[src/rtl/block_probe.sv]
// Read-side probe of a 4x4 block footprint: scans 16 pixels (x fastest) and flags non-background ones.
// Latency: done is high 16 + RD_LATENCY cycles after the start-accept edge; start is honoured only in IDLE.
module block_probe #(
  parameter int         SCREEN_W   = 160,
  parameter int         SCREEN_H   = 120,
  parameter logic [2:0] BG_COLOUR  = 3'b000,
  parameter int         RD_LATENCY = 1
) (
  input  logic        clk,
  input  logic        resetn,
  input  logic        start,
  input  logic [7:0]  x,
  input  logic [6:0]  y,
  output logic        rd_en,
  output logic [14:0] rd_addr,
  input  logic [2:0]  rd_data,
  output logic        busy,
  output logic        done,
  output logic [15:0] occ_mask,
  output logic [4:0]  occ_count,
  output logic        occupied
);

  typedef enum logic [1:0] {IDLE, SCAN, DRAIN, DONE} state_t;

  typedef struct packed {
    logic       issued;
    logic [3:0] idx;
  } pipe_t;

  localparam logic [8:0] SCR_W9 = 9'(SCREEN_W);
  localparam logic [7:0] SCR_H8 = 8'(SCREEN_H);

  state_t      state_q;
  logic [3:0]  idx_q;
  logic [7:0]  x_q;
  logic [6:0]  y_q;
  logic [1:0]  dcnt_q;
  logic        rd_en_q;
  logic [14:0] rd_addr_q;
  logic        busy_q;
  logic        done_q;
  logic [15:0] occ_mask_q;
  logic [4:0]  occ_count_q;
  logic        occupied_q;
  pipe_t       pipe_q [RD_LATENCY];

  logic [3:0]  nidx;
  logic [7:0]  bx;
  logic [6:0]  by;
  logic [15:0] nxt;
  pipe_t       tail;
  pipe_t       push;
  logic        hit;
  logic [15:0] occ_mask_d;
  logic [4:0]  occ_count_d;

  // Returns {on_screen, address}; off-screen pixels get address 0 so rd_addr never leaves 15 bits.
  function automatic logic [15:0] probe_addr(input logic [3:0] idx, input logic [7:0] ox,
                                             input logic [6:0] oy);
    logic [8:0]  px;
    logic [7:0]  py;
    logic [14:0] lin;
    px  = {1'b0, ox} + {7'd0, idx[1:0]};
    py  = {1'b0, oy} + {6'd0, idx[3:2]};
    lin = 15'(py) * 15'(SCREEN_W) + 15'(px);
    if ((px < SCR_W9) && (py < SCR_H8)) begin
      probe_addr = {1'b1, lin};
    end else begin
      probe_addr = 16'd0;
    end
  endfunction

  // The address for the pixel issued next cycle is prepared here so rd_en/rd_addr come straight from flops.
  always_comb begin
    bx   = x_q;
    by   = y_q;
    nidx = idx_q + 4'd1;
    if (state_q == IDLE) begin
      bx   = x;
      by   = y;
      nidx = 4'd0;
    end
    nxt = probe_addr(nidx, bx, by);
  end

  always_comb begin
    tail        = pipe_q[RD_LATENCY-1];
    push        = '{issued: rd_en_q, idx: idx_q};
    hit         = tail.issued && (rd_data != BG_COLOUR);
    occ_mask_d  = occ_mask_q | (16'd1 << tail.idx);
    occ_count_d = occ_count_q + 5'd1;
  end

  always_ff @(posedge clk or negedge resetn) begin
    if (!resetn) begin
      state_q     <= IDLE;
      idx_q       <= 4'd0;
      x_q         <= 8'd0;
      y_q         <= 7'd0;
      dcnt_q      <= 2'd0;
      rd_en_q     <= 1'b0;
      rd_addr_q   <= 15'd0;
      busy_q      <= 1'b0;
      done_q      <= 1'b0;
      occ_mask_q  <= 16'd0;
      occ_count_q <= 5'd0;
      occupied_q  <= 1'b0;
      for (int i = 0; i < RD_LATENCY; i++) begin
        pipe_q[i] <= '0;
      end
    end else begin
      pipe_q[0] <= push;
      for (int i = 1; i < RD_LATENCY; i++) begin
        pipe_q[i] <= pipe_q[i-1];
      end
      done_q <= 1'b0;
      if (hit) begin
        occ_mask_q  <= occ_mask_d;
        occ_count_q <= occ_count_d;
        occupied_q  <= |occ_mask_d;
      end
      case (state_q)
        IDLE: begin
          if (start) begin
            state_q     <= SCAN;
            x_q         <= x;
            y_q         <= y;
            idx_q       <= 4'd0;
            busy_q      <= 1'b1;
            occ_mask_q  <= 16'd0;
            occ_count_q <= 5'd0;
            occupied_q  <= 1'b0;
            rd_en_q     <= nxt[15];
            rd_addr_q   <= nxt[14:0];
          end
        end
        SCAN: begin
          if (idx_q == 4'd15) begin
            state_q <= DRAIN;
            rd_en_q <= 1'b0;
            dcnt_q  <= 2'(RD_LATENCY - 1);
          end else begin
            idx_q     <= idx_q + 4'd1;
            rd_en_q   <= nxt[15];
            rd_addr_q <= nxt[14:0];
          end
        end
        DRAIN: begin
          // The last read's data is at the pipeline tail on the final drain cycle.
          if (dcnt_q == 2'd0) begin
            state_q <= DONE;
            done_q  <= 1'b1;
            busy_q  <= 1'b0;
          end else begin
            dcnt_q <= dcnt_q - 2'd1;
          end
        end
        DONE: begin
          state_q <= IDLE;
        end
        default: begin
          state_q <= IDLE;
        end
      endcase
    end
  end

  assign rd_en     = rd_en_q;
  assign rd_addr   = rd_addr_q;
  assign busy      = busy_q;
  assign done      = done_q;
  assign occ_mask  = occ_mask_q;
  assign occ_count = occ_count_q;
  assign occupied  = occupied_q;

endmodule

[config.mk]
export PLATFORM = asap7
export DESIGN_NAME = block_probe
export DESIGN_NICKNAME = d
export VERILOG_FILES = /design/src/rtl/block_probe.sv
export SDC_FILE = /design/constraint.sdc
export NUM_CORES = 1
export LEC_CHECK = 0
export BUFFER_PORTS_ARGS = -buffer_cell BUFx4_ASAP7_75t_R
export CAP_MARGIN = 5
export CORE_MARGIN = 1
export CORE_UTILIZATION = 55
export CORNER = TC
export CTS_BUF_LIST = BUFx8_ASAP7_75t_R BUFx16f_ASAP7_75t_R
export DETAILED_ROUTE_END_ITERATION = 16
export PLACE_DENSITY = 0.79
export SYNTH_ARGS = -nofsm -noshare
export SYNTH_HDL_FRONTEND = slang
export SYNTH_SLANG_ARGS = --single-unit
[constraint.sdc]
# times in ps, capacitances in fF
create_clock -name clk -period 1490 [get_ports clk]
set_input_delay 74.5 -clock clk [delete_from_list [all_inputs] [get_ports clk]]
set_output_delay 74.5 -clock clk [all_outputs]
set_load 1 [all_outputs]
==> flow_metrics.py, run 1 <==
metrics = {
    "outcome": {
        "status": "finished clean",
    },
    "placed_design": {
        "dpl.hpwl_um": 818,
        "gp_congestion": 0.570,
        "numPortBuffers": 60,
        "place_ws_ps": 716,
    },
    "logic_synthesis": {
        "synth_top_cell_by_area": "DFFASRHQNx1",
        "syn_inst": 420,
        "ys_seq_area_share_pct": 43.0,
        "avgSynthCellArea_um2": 0.143,
        "synth_cell_type_count": 44,
        "ys.warnings.count": 1,
        "ys_async_sr_fraction_pct": 100,
        "synth_area_um2": 60.0,
        "ys_top_cells_by_count": "DFFASRHQNx1 (68), INVx1 (62), AO21x1 (35), NOR2x1 (33), NAND2x1 (21)",
        "yosys-top-cells-area": "DFFASRHQNx1 (43%), AO21x1 (5.1%), NOR2x1 (4.8%)",
        "synth_top_area_share_pct": 43.0,
        "synth-seq-cells": 68,
        "yosysMostFrequentCell": "DFFASRHQNx1",
        "synth-main-ff-cell": "DFFASRHQNx1",
    },
    "global_route": {
        "grt_pass1_wl_um": 1780,
        "grt_usage_pct": 8.93,
        "gr-total-overflow": 0,
        "grt_max_degree": 69,
        "grt_pass1_vias": 3803,
    },
    "cts": {
        "cts_tree": "done",
        "insertion_delay_ps": 53,
        "post-cts-setup-buffers": 0,
        "cts_resized": 0,
        "clockBufferDepth": 2,
        "cts_buffers": 9,
        "clock-sinks": 68,
        "ctsRootBufferMaster": "BUFx8",
        "path_clk_slew_ps": 15,
        "holdBufCountCts": 0,
        "htreeDepth": 3,
    },
    "route": {
        "dr.pass1.iters": 4,
        "wire_per_inst_um": 1.71,
        "wl_m2_um": 396,
        "dr_wl_m4_um": 109,
        "drtIter0Drc": 113,
        "drc": 0,
        "ant_nets": 0,
        "wl_m3_um": 523,
        "routed_wl_um": 1070,
        "vias": 4104,
        "vias_per_cell": 6.57,
    },
    "floorplan": {
        "io_pins": 61,
        "dieArea_um2": 155,
        "num_rows": 38,
        "coreArea_um2": 106,
        "initial_core_util_pct": 56.4,
        "die_h_um": 12.4,
        "fp.dieW_um": 12.4,
    },
    "worst_setup_path": {
        "crit_fanout": 24,
        "worstSetupStartpointType": "register",
        "critical_path_class": "register to register",
        "r2r_start": "state_q[1]$_DFFE_PN0P_",
        "crit_arrival_ps": 825,
        "critPathCaptureType": "register",
        "worstPathRequired_ps": 1537,
        "cp-startpoint": "state_q[1]$_DFFE_PN0P_",
    },
    "sta": {
        "finalHoldViolations": 0,
        "slew_violations": 0,
        "finalCriticalPeriod_ps": 779,
        "skew_ps": 2.90,
        "setup_ws_ps": 711,
        "tns_ps": 0,
        "finalCritPeriodShare_pct": 52.3,
        "rsz0062_at_grt": "no",
        "max_freq_ghz": 1.28,
        "setup_viol": 0,
        "relSlewSlack_pct": 38.5,
        "tightest_slew_ps": 197,
    },
    "hold_path": {
        "hold_path.class": "input port to async pin",
    },
    "finish": {
        "drive_gt1_share_pct": 29.1,
        "nets": 573,
        "area_delta_synth_final_pct": 20.1,
        "fillers": 591,
        "antenna_cells": 0,
    },
    "flow_run": {
        "maxCapViolations": 0,
    },
}
-- worst max-delay path, cell delays in order, from the launching register on --
cell         delay (ps)
DFFASRHQNx1         135
NAND2x1             104
AND4x1               54
FAx1                 32
INVx1                32
OAI21x1              29
AO33x2               51
XNOR2x1              25
AND2x2               28
AOI22x1              19
AND2x2               30
OA21x2               23
OR4x1                42
FAx1                 73
OA211x2              58
OR3x2                32
-- layout by cell type (no fill, tap or decap), types with 7 or more instances in the layout --
cell         instances
DFFASRHQNx1         68
TIEHIx1             68
INVx1               63
BUFx4               60
AO21x1              35
NOR2x1              33
NAND2x1             21
OR3x1               20
OA21x2              20
AND3x1              18
AND2x2              15
AOI21x1             11
OAI21x1             11
XNOR2x2             10
XOR2x2              10
BUFx8               10
OR2x2                8
AO32x1               8
AO22x1               7
FAx1                 7
-- routing by layer --
| metal | vias to the layer above | track usage [%] | share of wire [%] |
|---|---|---|---|
| M7 | - | 0 | 0 |
| M6 | 0 | 0 | 0 |
| M5 | 0 | 2.78 | 3.7 |
| M4 | 47 | 3.08 | 10 |
| M3 | 226 | 17.4 | 49 |
| M2 | 2274 | 20.8 | 37 |
| M1 | 1557 | - | - |
-- path summary, 6_finish.rpt --
| path | to | cells after the start | slack (ps) |
|---|---|---|---|
| setup / recovery | rd_addr[13]$_DFFE_PN0P_ | 15 | 711 |
| hold / removal | occ_mask[14]$_DFF_PN0_ | 1 | 42 |
| setup reg to reg | rd_addr[13]$_DFFE_PN0P_ | 15 | 711 |
| hold reg to reg | pipe_q[4]$_DFF_PN0_ | 1 | 51 |
| max in group asynchronous | x_q[3]$_DFFE_PN0P_ | 1 | 1392 |
| min in group clk | x_q[7]$_DFFE_PN0P_ | 2 | 50 |
-- flip-flops by register name, indices dropped and copies added, names as in the netlist, 2 cells and up --
register	count
occ_mask	16
rd_addr	15
x_q	8
y_q	7
occ_count	5
pipe_q	5
idx_q	4
dcnt_q	2
state_q	2
-- cell type report --
| cell class | count | area, µm² | area share (%) |
|---|---|---|---|
| Timing Repair Buffer | 61 | 6.21 | 8.63 |
| Tie cell | 68 | 2.97 | 4.13 |
| Tap cell | 76 | 2.22 | 3.08 |
| Multi-Input combinational cell | 274 | 29.9 | 41.6 |
| Inverter | 63 | 2.80 | 3.89 |
| Clock buffer | 10 | 1.75 | 2.43 |
| Sequential cell | 68 | 25.8 | 35.8 |
| Clock inverter | 5 | 0.350 | 0.486 |
-- logic make-up (layout without fill, tap and decap cells) --
logic type      after synthesis  after routing  share of synthesized area [%]
simple gates                126            126                           19.1
compound gates              113            113                           20.9
buf+inv                      77            139                           7.00
flops                        68             68                           43.0
xor+xnor                     26             26                           7.10
fa+ha+maj                     9              9                           2.82
other cells                   1             68                         0.0730
-- per-stage QoR --
stage	hold WS [ps]	std cells	instance area (µm²)	util [%]
3_3_place_gp	52.6	610	69.9	65.7
5_1_grt	47.8	625	72.0	67.7
6_report	42.2	625	72.0	67.7
2_1_floorplan	53.2	487	62.9	-
3_5_place_dp	53.0	610	69.9	65.7
4_1_cts	48.4	625	72.0	67.7
Power of run 1 is not shown: default switching activity piles up to over one toggle a cycle in this logic, so the estimate is an artifact.
==> run 2: changes to the inputs <==
--- a/config.mk
+++ b/config.mk
@@ -8,7 +8,7 @@
 export BUFFER_PORTS_ARGS = -buffer_cell BUFx4_ASAP7_75t_R
 export CAP_MARGIN = 5
 export CORE_MARGIN = 1
-export CORE_UTILIZATION = 55
+export CORE_UTILIZATION = 53
 export CORNER = TC
 export CTS_BUF_LIST = BUFx8_ASAP7_75t_R BUFx16f_ASAP7_75t_R
 export DETAILED_ROUTE_END_ITERATION = 16
==> constraint.sdc (replaced) <==
# times in ps, capacitances in fF
create_clock -name clk -period 668 [get_ports clk]
set_input_delay 33.4 -clock clk [delete_from_list [all_inputs] [get_ports clk]]
set_output_delay 33.4 -clock clk [all_outputs]
set_load 1 [all_outputs]
==> run 2 against run 1 <==
Design area is 2.0% higher. Clock skew up 0.35 ps. Via count up 4.5%. Sequential cell count did not move. Maximum frequency up 21%. Hold slack lost 40 ps. Count of clock-buffer cells in the layout stayed put. Utilization is 1.8 points lower. Non-clock buffer count increased by 13. Critical path type unchanged.
==> flow_metrics.py, run 2 (same netlist as run 1, synthesis figures left out) <==
metrics = {
    "cts": {
        "cts_buffers": 9,
        "clock-sinks": 68,
        "htreeDepth": 3,
        "insertion_delay_ps": 53,
        "clockBufferDepth": 2,
        "cts_tree": "done",
        "ctsRootBufferMaster": "BUFx8",
        "path_clk_slew_ps": 17,
    },
    "worst_setup_path": {
        "rr_endpoint": "rd_addr[14]$_DFFE_PN0P_",
        "worstSetupStartpointType": "register",
        "worstPathRequired_ps": 702,
        "rr_worst_depth": 18,
        "cp_num_buf_inv": 3,
        "critPathCaptureType": "register",
        "r2r_start": "idx_q[1]$_DFFE_PN0P_",
        "crit_arrival_ps": 679,
        "max_stage_delay_ps": 63,
        "slowest_stage": "DFFASRHQNx1",
        "cp_top_family": "simple AND/OR/NAND/NOR gates",
        "crit_fanout": 7,
        "regToRegSetupSlack_ps": 23,
        "critical_path_class": "register to register",
        "crit_chain": "BUFx3 > OR2x2 > NAND2x1 > AND4x1 > FAx1 > INVx1 > OA21x2 > AO33x2 > XNOR2x1 > AND2x2 > AOI22x1 > AND2x2 > OA21x2 > OR4x1 > FAx1 > BUFx3 > AND5x1 > AO221x2",
    },
    "floorplan": {
        "fp.dieW_um": 12.6,
        "dieArea_um2": 160,
        "coreArea_um2": 111,
        "die_h_um": 12.6,
        "io_pins": 61,
        "num_rows": 39,
        "initial_core_util_pct": 53.8,
    },
    "sta": {
        "rsz0062_at_grt": "no",
        "finalCritPeriodShare_pct": 96.5,
        "setup_ws_ps": 23.2,
        "relSlewSlack_pct": 46.8,
        "slew_violations": 0,
        "finalCriticalPeriod_ps": 645,
        "skew_ps": 3.25,
        "finalHoldViolations": 0,
        "max_freq_ghz": 1.55,
        "tightest_slew_ps": 170,
        "setup_viol": 0,
        "tns_ps": 0,
    },
    "global_route": {
        "grt_max_degree": 69,
        "grt_pass1_vias": 3835,
        "grt_pass1_wl_um": 1840,
        "grt_usage_pct": 8.72,
        "gr-total-overflow": 0,
    },
    "placed_design": {
        "place_ws_ps": -0.900,
        "dpl.hpwl_um": 846,
        "numPortBuffers": 60,
        "place_area_um2": 70.4,
        "gp_congestion": 0.566,
    },
    "route": {
        "vias": 4287,
        "wire_per_inst_um": 1.73,
        "vias_per_cell": 6.69,
        "drtIter0Drc": 68,
        "ant_nets": 0,
        "dr.pass1.iters": 3,
        "routed_wl_um": 1110,
        "drc": 0,
    },
    "finish": {
        "area_delta_synth_final_pct": 22.5,
        "nets": 586,
        "final_area_um2": 73.4,
        "drive_gt1_share_pct": 31.3,
        "largest_reg_flops": 16,
        "antenna_cells": 0,
        "most-common-layout-cells": "DFFASRHQNx1 (68), TIEHIx1 (68), INVx1 (62)",
    },
    "hold_path": {
        "hold_path.class": "input port to async pin",
    },
    "outcome": {
        "status": "finished clean",
    },
    "flow_run": {
        "maxCapViolations": 0,
    },
}
## run 2: repair_timing
action | in CTS | in global routing
setup buffers | 5 | 3
endpoints found under the setup margin | 2 | 2
pin swaps | 1 | 3
hold buffers | 0 | 0
gates resized for setup | 0 | 1
## run 2: metal layers
layer	up-vias	wire, µm	GRT usage, %	part of all wire, %
M1	1586	-	-	-
M3	290	537	16.6	48
M4	40	123	2.64	11
M2	2371	420	21.6	38
M7	-	0	0	0
M6	0	0	0	0
M5	0	28	2.22	2.5
## run 2: worst max-delay path by stage
stage / slack (ps) / start / to / cells after the start
finish: 23 / idx_q[1]$_DFFE_PN0P_ / rd_addr[14]$_DFFE_PN0P_ / 18
global route: 5 / idx_q[1]$_DFFE_PN0P_ / rd_addr[13]$_DFFE_PN0P_ / 18
CTS: 12 / idx_q[1]$_DFFE_PN0P_ / rd_addr[13]$_DFFE_PN0P_ / 16
detailed placement: -0.9 / idx_q[2]$_DFFE_PN0P_ / rd_addr[13]$_DFFE_PN0P_ / 16
global placement: 19 / idx_q[2]$_DFFE_PN0P_ / rd_addr[13]$_DFFE_PN0P_ / 16
floorplan: 16 / state_q[1]$_DFFE_PN0P_ / rd_addr[13]$_DFFE_PN0P_ / 18
## run 2: through the flow
stage          instances  utilization, %  hold WS (ps)
6_report             641            65.9          2.29
5_1_grt              641            65.9          4.89
4_1_cts              638            65.6          7.98
3_5_place_dp         617            63.2          55.3
3_3_place_gp         617            63.2          55.2
2_1_floorplan        487               -          12.2
## run 2: final cells by class
class	instances	area, µm²
Clock inverter	6	0.467
Tap cell	78	2.27
Tie cell	68	2.97
Multi-Input combinational cell	274	30.0
Clock buffer	10	1.75
Inverter	63	2.80
Timing Repair Buffer	74	7.41
Fill cell	575	38.0
Sequential cell	68	25.8
Power of run 2 is left out for the same reason.
==> run 3: changes to the inputs <==
--- a/config.mk
+++ b/config.mk
@@ -13,6 +13,7 @@
 export CTS_BUF_LIST = BUFx8_ASAP7_75t_R BUFx16f_ASAP7_75t_R
 export DETAILED_ROUTE_END_ITERATION = 16
 export PLACE_DENSITY = 0.79
+export RECOVER_POWER = 25
 export SYNTH_ARGS = -nofsm -noshare
 export SYNTH_HDL_FRONTEND = slang
 export SYNTH_SLANG_ARGS = --single-unit
==> run 3 against run 2 <==
Register-to-register slack barely moved. Final cell count unchanged. Hold slack gained 7.5 ps. Sequential cell count unchanged. Critical path depth unchanged. Maximum frequency is the same. Utilization about the same. Via count did not move. Count of clock-buffer cells in the layout stayed put. Highest routed layer unchanged.
==> flow_metrics.py, run 3 (same netlist as run 1, synthesis figures left out) <==
metrics = {
    "cts": {
        "cts_buffers": 9,
        "ctsRootBufferMaster": "BUFx8",
        "path_clk_slew_ps": 16,
        "clockBufferDepth": 2,
        "htreeDepth": 3,
        "clock-sinks": 68,
        "insertion_delay_ps": 53,
        "cts_tree": "done",
    },
    "route": {
        "wire_per_inst_um": 1.73,
        "dr.pass1.iters": 3,
        "drtIter0Drc": 68,
        "wl_m3_um": 537,
        "ant_nets": 0,
        "wl_m2_um": 420,
        "vias_per_cell": 6.69,
        "vias": 4287,
        "routed_wl_um": 1110,
        "drc": 0,
        "dr_wl_m4_um": 123,
    },
    "floorplan": {
        "num_rows": 39,
        "die_h_um": 12.6,
        "initial_core_util_pct": 53.8,
        "fp.dieW_um": 12.6,
        "dieArea_um2": 160,
        "coreArea_um2": 111,
        "io_pins": 61,
    },
    "finish": {
        "final_area_um2": 73.4,
        "most-common-layout-cells": "DFFASRHQNx1 (68), TIEHIx1 (68), INVx1 (62)",
        "largest_reg_flops": 16,
        "fillers": 576,
        "area_delta_synth_final_pct": 22.4,
        "drive_gt1_share_pct": 31.3,
        "antenna_cells": 0,
        "nets": 586,
    },
    "worst_setup_path": {
        "regToRegSetupSlack_ps": 23,
        "rr_worst_depth": 18,
        "crit_fanout": 7,
        "rr_endpoint": "rd_addr[14]$_DFFE_PN0P_",
        "critPathCaptureType": "register",
        "r2r_start": "idx_q[1]$_DFFE_PN0P_",
        "worstPathRequired_ps": 702,
        "worstSetupStartpointType": "register",
        "critical_path_class": "register to register",
        "crit_arrival_ps": 679,
        "cp-startpoint": "idx_q[1]$_DFFE_PN0P_",
    },
    "global_route": {
        "grt_max_degree": 69,
        "grt_usage_pct": 8.72,
        "gr-total-overflow": 0,
        "grt_pass1_wl_um": 1840,
        "grt_pass1_vias": 3835,
    },
    "hold_path": {
        "worstHoldEndpoint": "y_q[1]$_DFFE_PN0P_",
        "hold_path.class": "input port to register",
        "hp-start": "y[1]",
        "holdPathStages": 2,
    },
    "sta": {
        "finalCritPeriodShare_pct": 96.5,
        "skew_ps": 3.25,
        "relSlewSlack_pct": 6.84,
        "max_freq_ghz": 1.55,
        "tightest_slew_ps": 298,
        "finalHoldViolations": 0,
        "rsz0062_at_grt": "no",
        "setup_viol": 0,
        "slew_violations": 0,
        "finalCriticalPeriod_ps": 645,
    },
    "placed_design": {
        "dpl.hpwl_um": 846,
        "gp_congestion": 0.566,
        "numPortBuffers": 60,
        "place_area_um2": 70.4,
    },
    "flow_run": {
        "maxCapViolations": 0,
    },
    "outcome": {
        "status": "finished clean",
    },
}
[run 3: cell types whose count changed in the layout (fill, tap and decap cells not counted)]
cell and delta:
BUFx2 +1, BUFx4 -1
[run 3: metrics by stage]
stage | std cells | hold WS [ps] | TNS, ps | utilization [%] | setup WS [ps]
after floorplan | 487 | 12.2 | 0 | - | 16.1
after global placement | 617 | 55.2 | 0 | 63.2 | 18.8
after detailed placement | 617 | 55.3 | -0.900 | 63.2 | -0.900
after CTS | 638 | 7.98 | 0 | 65.6 | 11.8
after global routing | 641 | 7.30 | 0 | 65.9 | 5.35
final | 641 | 9.76 | 0 | 65.9 | 23.2
[run 3: how the worst max path moves through the flow]
stage / end / slack (ps)
global route: rd_addr[13]$_DFFE_PN0P_ / 5
detailed placement: rd_addr[13]$_DFFE_PN0P_ / -0.9
global placement: rd_addr[13]$_DFFE_PN0P_ / 19
finish: rd_addr[14]$_DFFE_PN0P_ / 23
floorplan: rd_addr[13]$_DFFE_PN0P_ / 16
CTS: rd_addr[13]$_DFFE_PN0P_ / 12
[run 3: final cells by class]
class                           instances  area [µm²]  area share, %
Sequential cell                        68        25.8           35.1
Clock buffer                           10        1.75           2.38
Tap cell                               78        2.27           3.10
Timing Repair Buffer                   74        7.38           10.0
Multi-Input combinational cell        274        30.0           40.9
Inverter                               63        2.80           3.81
Tie cell                               68        2.97           4.05
Clock inverter                          6       0.467          0.636
[run 3: worst max-delay path: stages, from the launching register on]
cell and delay [ps]:
DFFASRHQNx1 63, BUFx3 27, OR2x2 29, NAND2x1 12, AND4x1 37, FAx1 30
INVx1 29, OA21x2 38, AO33x2 38, XNOR2x1 29, AND2x2 27, AOI22x1 19
AND2x2 30, OA21x2 23, OR4x1 45, FAx1 59, BUFx3 30, AND5x1 35
AO221x2 23
[run 3: per-layer routing]
layer | global-route usage [%] | part of all wire (%) | up-vias
M2 | 21.6 | 38 | 2371
M1 | - | - | 1586
M7 | 0 | 0 | -
M6 | 0 | 0 | 0
M3 | 16.6 | 48 | 290
M4 | 2.64 | 11 | 40
M5 | 2.22 | 2.5 | 0
[run 3: timing repair]
action,in CTS,in global routing
hold buffers,0,0
endpoints found under the setup margin,2,2
setup buffers,5,3
gates resized for setup,0,1
pin swaps,1,3
Power of run 3 is left out for the same reason.
